[src/rtl/turn_request_ctrl.sv]
// turn_request_ctrl: synchronizes, debounces and arbitrates lever/hazard inputs into
// clean turn/hazard requests, holding a released turn until the sequencer frame wraps.
module turn_request_ctrl #(
    parameter int unsigned DEB_CYCLES = 4
) (
    input  logic       i_clk,
    input  logic       i_reset,
    input  logic       i_sw_left,
    input  logic       i_sw_right,
    input  logic       i_btn_haz,
    input  logic [1:0] i_seq_q,
    output logic       o_turn_l,
    output logic       o_turn_r,
    output logic       o_hazard
);
    typedef enum logic [2:0] {IDLE, LEFT, LEFT_END, RIGHT, RIGHT_END, HAZARD} state_t;

    // bit 0 = left, bit 1 = right, bit 2 = hazard
    logic [2:0]      r_sync1, r_sync2, r_deb;
    logic [2:0][7:0] r_cnt;
    logic            r_haz_prev;
    logic [1:0]      r_seq_prev;
    state_t          r_state;
    state_t          w_next;
    logic            r_turn_l, r_turn_r, r_hazard;
    logic            w_haz_tog, w_wrap, w_left, w_right;

    always_ff @(posedge i_clk or posedge i_reset) begin
        if (i_reset) begin
            r_sync1    <= '0;
            r_sync2    <= '0;
            r_deb      <= '0;
            r_cnt      <= '0;
            r_haz_prev <= 1'b0;
            r_seq_prev <= 2'd0;
        end else begin
            r_sync1    <= {i_btn_haz, i_sw_right, i_sw_left};
            r_sync2    <= r_sync1;
            r_haz_prev <= r_deb[2];
            r_seq_prev <= i_seq_q;
            for (int k = 0; k < 3; k++) begin
                r_cnt[k] <= (r_sync2[k] == r_deb[k] || r_cnt[k] == 8'(DEB_CYCLES - 1)) ? 8'd0 : r_cnt[k] + 8'd1;
                if (r_sync2[k] != r_deb[k] && r_cnt[k] == 8'(DEB_CYCLES - 1))
                    r_deb[k] <= r_sync2[k];
            end
        end
    end

    assign w_haz_tog = r_deb[2] & ~r_haz_prev;
    assign w_wrap    = (r_seq_prev == 2'd3) && (i_seq_q == 2'd0);
    assign w_left    = r_deb[0] & ~r_deb[1];
    assign w_right   = r_deb[1] & ~r_deb[0];

    // END states keep the request alive until the sequencer finishes its sweep
    always_comb begin
        w_next = r_state;
        case (r_state)
            IDLE:      w_next = w_left ? LEFT : w_right ? RIGHT : IDLE;
            LEFT:      w_next = w_left ? LEFT : LEFT_END;
            LEFT_END:  w_next = w_left ? LEFT : w_wrap ? IDLE : LEFT_END;
            RIGHT:     w_next = w_right ? RIGHT : RIGHT_END;
            RIGHT_END: w_next = w_right ? RIGHT : w_wrap ? IDLE : RIGHT_END;
            default:   w_next = r_state;
        endcase
        if (w_haz_tog)
            w_next = (r_state == HAZARD) ? IDLE : HAZARD;
    end

    always_ff @(posedge i_clk or posedge i_reset) begin
        if (i_reset) begin
            r_state  <= IDLE;
            r_turn_l <= 1'b0;
            r_turn_r <= 1'b0;
            r_hazard <= 1'b0;
        end else begin
            r_state  <= w_next;
            r_turn_l <= (w_next == LEFT) || (w_next == LEFT_END);
            r_turn_r <= (w_next == RIGHT) || (w_next == RIGHT_END);
            r_hazard <= (w_next == HAZARD);
        end
    end

    assign o_turn_l = r_turn_l;
    assign o_turn_r = r_turn_r;
    assign o_hazard = r_hazard;
endmodule
[config.mk]
export PLATFORM = asap7
export DESIGN_NAME = turn_request_ctrl
export DESIGN_NICKNAME = d
export VERILOG_FILES = /design/src/rtl/turn_request_ctrl.sv
export SDC_FILE = /design/constraint.sdc
export NUM_CORES = 1
export LEC_CHECK = 0
export CORE_MARGIN = 1
export CORE_UTILIZATION = 40
export CORNER = BC
export DETAILED_ROUTE_END_ITERATION = 16
export DONT_BUFFER_PORTS = 1
export PLACE_DENSITY = 0.65
export SETUP_SLACK_MARGIN = 40.0
export SLEW_MARGIN = 25
export SYNTH_ARGS = -nofsm -noshare
export SYNTH_HDL_FRONTEND = slang
export SYNTH_SLANG_ARGS = --single-unit
[constraint.sdc]
# times in ps, capacitances in fF
create_clock -name i_clk -period 230 [get_ports i_clk]
set_input_delay 23 -clock i_clk [delete_from_list [all_inputs] [get_ports i_clk]]
set_output_delay 23 -clock i_clk [all_outputs]
set_load 5 [all_outputs]
==> metrics, run 1 <==
Switching Share 0.3973; Slew @ Worst Pin 100.6 ps; count leader, synth DFFASRHQNx1; number of top-level pins 10; final core occ 0.5110; ANT cells 0; routed wire length 419 microns; share of the synthesized area in the top cell type 0.5546; Via Count 1,824; Die X 10.47 microns; Die H 10.47 microns; Area Overhead vs Synth 25.50%; Mapped Area 28.71 sq um; Clock Latency Late Sink 40 ps; Peak VDD IR 5176 uV; CP required 259 ps; asr flop ratio synth 1.000; Layout Skew 4.114 ps; clk sinks 42; Leak 16.92 nW; Unique masters post-synth 30; clk buf depth 2; P_int 0.6054 mW; clock share of power 0.132; DRT iter0 DRCs 41; # Max-Cap Violations 0; number of global-route vias before repair 1,722; CTS buffer count 5; H-Tree Depth 2; crit path max fanout 4; crit path launch type flip-flop; Cells after Synth 174; RePlAce Congestion 0.5413; Comb pwr share 0.543; Main synth FF type DFFASRHQNx1; Clock Tree Root BUFx2; post-DR wirelength/cell 1.289 microns; post-CTS sizing 0; fin crit share 0.8462; Power Density 27,880 nW/um^2; arrival time at the worst endpoint 223 ps; die area 109.6 sq um; Pre-antenna DRT Iters 3; Initial Utilization 0.4072; sequential share of power 0.325; Final Hold Fails 0; Setup TNS Final 0 ps; core area 70.51 sq um; count of final max-slew check failures 0; syn_area_per_cell 0.1650 sq um; WL M3 225 microns; hold crit path type in -> reg; Worst setup EP type flip-flop; most instantiated cells after synthesis 42 x DFFASRHQNx1, 18 x AND3x1, 17 x NAND2x1, 13 x INVx1, 11 x OR3x1; sw power 0.3990 mW; Synth area leader DFFASRHQNx1; Tot GR Track Use 0.05001; input/output buffers 0; Seq/Total Area, Yosys 0.5546; Clk pin slew, worst setup/hold paths 28 ps; Slew HR 0.6857; largest net degree at the start of global routing 43; CP Class reg -> reg; outcome finished, final reports clean; Via density 5.612; Tmin final 194.6 ps; M2 Wirelength 158 microns; unrepaired setup endpoints after global routing true; CTS tree done; layout cell share with drive strength beyond 1 0.3460; post-layout net count 269; Overflow after GRT 0; synthesized flop and latch total 42; global-route wire length before repair 731 microns; ANT nets after route 0; count of final setup violators 0; row cnt 31; M4 Wirelength 26 microns; Max Clk Rate 5.138 GHz; YS warnings 1; DRC viols 0; Final HPWL DP 284.6 microns; top cells by area, synth DFFASRHQNx1 55%, AND3x1 5.5%, NAND2x1 5.2%
[timing repair]
action | CTS | global route
pin swaps | 1 | 7
setup buffers | 7 | 10
hold buffers | 16 | 2
hold endpoints to repair | 47 | 2
endpoints found under the setup margin | 6 | 5
[metal layers]
layer / part of all wire / GRT usage
M3: 0.54 / 0.1059
M6: 0 / 0
M7: 0 / 0
M2: 0.38 / 0.1047
M4: 0.062 / 0.01800
M5: 0.021 / 0.01530
[power groups by stage]
stage	logic (mW)	clock network, mW	registers (mW)
after global routing	0.571	0.143	0.330
after global placement	0.467	0	0.352
after CTS	0.514	0.136	0.331
final	0.545	0.133	0.326
after detailed placement	0.470	0	0.353
after floorplan	0.421	0	0.356
[final timing paths]
| kind | depth (start not counted) | from | slack (ps) | endpoint |
|---|---|---|---|---|
| worst max-delay path | 6 | r_cnt[2] | 35 | r_cnt[7] |
| worst min-delay path | 3 | i_btn_haz | 3 | r_sync1[2] |
| worst max register to register | 6 | r_cnt[2] | 35 | r_cnt[7] |
| worst min register to register | 1 | r_sync1[2] | 28 | r_sync2[2] |
| max in group asynchronous | 3 | i_reset | 195 | r_cnt[3] |
| min in group asynchronous | 3 | i_reset | 5 | r_sync1[2] |
[critical path: stages, from the launching register on]
cell and delay (ps):
DFFASRHQNx1 50, OR3x1 30, OR2x2 22, OR3x1 25, OR2x2 20, XOR2x2 23, AND2x2 14
[sequential cells by signal (all words and copies together) (netlist names)]
register and flops:
r_deb 3, r_state 3, r_haz_prev 1, r_seq_prev 2, o_turn_l 1, r_cnt 24
r_sync2 3, o_turn_r 1, r_sync1 3, o_hazard 1
[through the flow]
step	hold WS, ps	cells	cell area (sq um)	total power, mW	setup WS (ps)
after detailed placement	13.08	282	32.63	0.8228	28.27
after CTS	1.180	313	35.01	0.9814	29.29
after global routing	1.798	325	36.03	1.044	30.74
final	3.250	325	36.03	1.004	35.38
after global placement	13.07	282	32.63	0.8190	30.21
after floorplan	13.03	215	30.50	0.7768	31.22
[cells in the final DEF (no fill, tap or decap), types with 2 or more instances in the layout]
master and count:
AND2x2 10, AND3x1 18, AND4x1 6, AO21x1 3
AOI21x1 2, BUFx2 24, BUFx3 24, DFFASRHQNx1 42
INVx1 13, INVx4 2, NAND2x1 17, NOR2x1 10
OA211x2 3, OA21x2 5, OAI21x1 5, OR2x2 5
OR3x1 11, TIEHIx1 42, XNOR2x2 5, XOR2x2 4
[kinds of logic after synthesis]
logic type      after synthesis  synth area share
simple gates                 81            0.2539
flops                        42            0.5546
compound gates               23           0.09853
buf+inv                      17           0.03504
xor+xnor                     10           0.05637
other cells                   1          0.001524
[layout make-up]
class | count | area, sq um
Clock buffer | 6 | 0.4374
Clock inverter | 2 | 0.1604
Fill cell | 375 | 34.48
Inverter | 15 | 0.7144
Multi-Input combinational cell | 114 | 11.74
Sequential cell | 42 | 15.92
Tap cell | 62 | 1.808
Tie cell | 42 | 1.837
Timing Repair Buffer | 42 | 3.412
(Power assumes the default switching activity.)
==> run 2, diff against run 1 <==
==> constraint.sdc (replaced) <==
# times in ps, capacitances in fF
create_clock -name i_clk -period 180 [get_ports i_clk]
set_input_delay 18 -clock i_clk [delete_from_list [all_inputs] [get_ports i_clk]]
set_output_delay 18 -clock i_clk [all_outputs]
set_load 5 [all_outputs]
==> metrics, run 2 (synthesized netlist as in run 1, its figures left out) <==
fin crit share 1.040 (was 0.8462); CP Class reg -> reg (unchanged); input/output buffers 0 (unchanged); CP required 210 ps (was 259 ps); FF-to-FF Start r_state[0] (was r_cnt[2]); DRC viols 0 (unchanged); clk buf depth 2 (unchanged); worst stage delay on the critical path 54 ps (was 50 ps); clk sinks 42 (unchanged); Clock Tree Root BUFx2 (unchanged); Die X 10.47 microns (unchanged); global-route wire length before repair 772 microns (was 731 microns); Worst setup EP type flip-flop (unchanged); RePlAce Congestion 0.5488 (was 0.5413); largest net degree at the start of global routing 30 (was 43); sequential share of power 0.279 (was 0.325); P_int 0.9674 mW (was 0.6054 mW); Clock Latency Late Sink 40 ps (about the same); Slew HR 0.8602 (was 0.6857); Via density 5.351 (was 5.612); Leak 21.64 nW (was 16.92 nW); Critical-path top delay cell DFFASRHQNx1 (unchanged); count of final max-slew check failures 0 (unchanged); Power Density 38,230 nW/um^2 (was 27,880 nW/um^2); Max Clk Rate 5.342 GHz (was 5.138 GHz); violated checks setup timing; critical path, cell by cell BUFx3 > OR3x2 > AO21x1 > AO221x2 > INVx4 > AND2x4 > OA21x2 (was OR3x1 > OR2x2 > OR3x1 > OR2x2 > XOR2x2 > AND2x2); Buf/Inv on CP 2 (was 0); crit-path leading delay family compound AO/OA/AOI/OAI gates (was simple AND/OR/NAND/NOR gates); DP Cell Count 306 (was 282); Final WS setup -7.207 ps (was 35.38 ps); Via Count 1,921 (was 1,824); Overflow after GRT 0 (unchanged); post-layout net count 303 (was 269); Switching Share 0.3668 (was 0.3973); Layout Skew 3.604 ps (was 4.114 ps); CTS tree done (unchanged); post-DR wirelength/cell 1.251 microns (was 1.289 microns); count of final setup violators 5 (was 0); Layout Cells excl Fill 359 (was 325); Tmin final 187.2 ps (was 194.6 ps); largest register by flop count r_cnt (unchanged); Worst R2R Path Depth 7 (was 6); number of top-level pins 10 (unchanged); r2r setup slk -7 ps (was 35 ps); Comb pwr share 0.577 (was 0.543); unrepaired setup endpoints after global routing true (unchanged); Clk pin slew, worst setup/hold paths 28 ps (about the same); clock share of power 0.144 (was 0.132); ANT cells 0 (unchanged); max FFs per register 24 (unchanged); Initial Utilization 0.4072 (unchanged); arrival time at the worst endpoint 217 ps (was 223 ps); commonest non-fill, non-tap cell in the layout BUFx3; most frequent cells in the layout 46 x BUFx3, 42 x DFFASRHQNx1, 42 x TIEHIx1, 28 x BUFx2, 18 x AND3x1 (was 42 x DFFASRHQNx1, 42 x TIEHIx1, 24 x BUFx2, 24 x BUFx3, 18 x AND3x1); sw power 0.5604 mW (was 0.3990 mW); DRT iter0 DRCs 29 (was 41); crit path launch type flip-flop (unchanged); die area 109.6 sq um (unchanged); crit path max fanout 5 (was 4); Die H 10.47 microns (unchanged); Final Hold Fails 0 (unchanged); Tot GR Track Use 0.05369 (was 0.05001); outcome complete, but fails checks (was finished, final reports clean); row cnt 31 (unchanged); # Max-Cap Violations 0 (unchanged); Pre-antenna DRT Iters 3 (unchanged); Peak VDD IR 7106 uV (was 5176 uV); Area Overhead vs Synth 39.21% (was 25.50%); reg2reg end o_turn_l (was r_cnt[7]); Setup TNS Final -17.56 ps (was 0 ps); hold crit path type in -> async (was in -> reg); CTS buffer count 5 (unchanged); layout cell share with drive strength beyond 1 0.4646 (was 0.3460); core area 70.51 sq um (unchanged); ANT nets after route 0 (unchanged); number of global-route vias before repair 1,876 (was 1,722); Final HPWL DP 302.1 microns (was 284.6 microns); H-Tree Depth 2 (unchanged); routed wire length 449 microns (was 419 microns); Slew @ Worst Pin 44.73 ps (was 100.6 ps)
==> run 2: metrics by stage <==
| stage | instance area (sq um) | util | total power [mW] | setup slack [ps] | hold WS (ps) |
|---|---|---|---|---|---|
| 3_5_place_dp | 34.89 | 0.4948 | 1.184 | -8.571 | 8.094 |
| 4_1_cts | 38.68 | 0.5486 | 1.461 | -9.858 | 5.370 |
| 3_3_place_gp | 34.89 | 0.4948 | 1.181 | -5.559 | 8.073 |
| 6_report | 39.96 | 0.5668 | 1.528 | -7.207 | 4.697 |
| 2_1_floorplan | 30.55 | - | 0.9991 | -18.64 | 8.028 |
| 5_1_grt | 39.96 | 0.5668 | 1.585 | -11.52 | 5.294 |
==> run 2: routing by layer <==
layer / track usage / routed length, microns
M7: 0 / 0
M5: 0.01644 / 9
M4: 0.01984 / 24
M2: 0.1093 / 174
M6: 0 / 0
M3: 0.1158 / 240
==> run 2: layout make-up <==
cell class,instances,area (sq um)
repair buffers,76,6.721
multi-input cells,114,12.03
well taps,62,1.808
inverters,15,0.7873
flip-flops and latches,42,15.92
tie cells,42,1.837
fillers,392,30.55
clock buffers,7,0.7727
clock inverters,1,0.08748
==> run 2: worst min-delay path: stages <==
cell and delay (ps):
BUFx2 10, BUFx2 12, INVx1 8, BUFx6f 22
==> run 2: timing repair <==
action	4_1_cts	5_1_grt
setup buffers	11	11
hold buffers	23	0
endpoints found under the hold margin	18	0
setup endpoints to repair	31	31
resized for setup	8	8
pin swaps	19	21
==> run 2: worst max path at each step <==
stage	start	to	slack [ps]	depth (start not counted)
after global placement	r_state[0]	o_turn_r	-6	7
after detailed placement	r_state[0]	o_turn_l	-9	7
after floorplan	r_cnt[8]	r_cnt[15]	-19	6
after global routing	r_state[0]	o_turn_r	-12	7
after CTS	r_state[0]	o_turn_r	-10	7
final	r_state[0]	o_turn_l	-7	7
==> run 2: power by group through the flow <==
stage               clock [mW]  sequential (mW)  combinational, mW
global placement             0            0.434              0.747
CTS                      0.226            0.427              0.808
global route             0.236            0.430              0.919
finish                   0.221            0.426              0.882
floorplan                    0            0.457              0.542
detailed placement           0            0.436              0.748
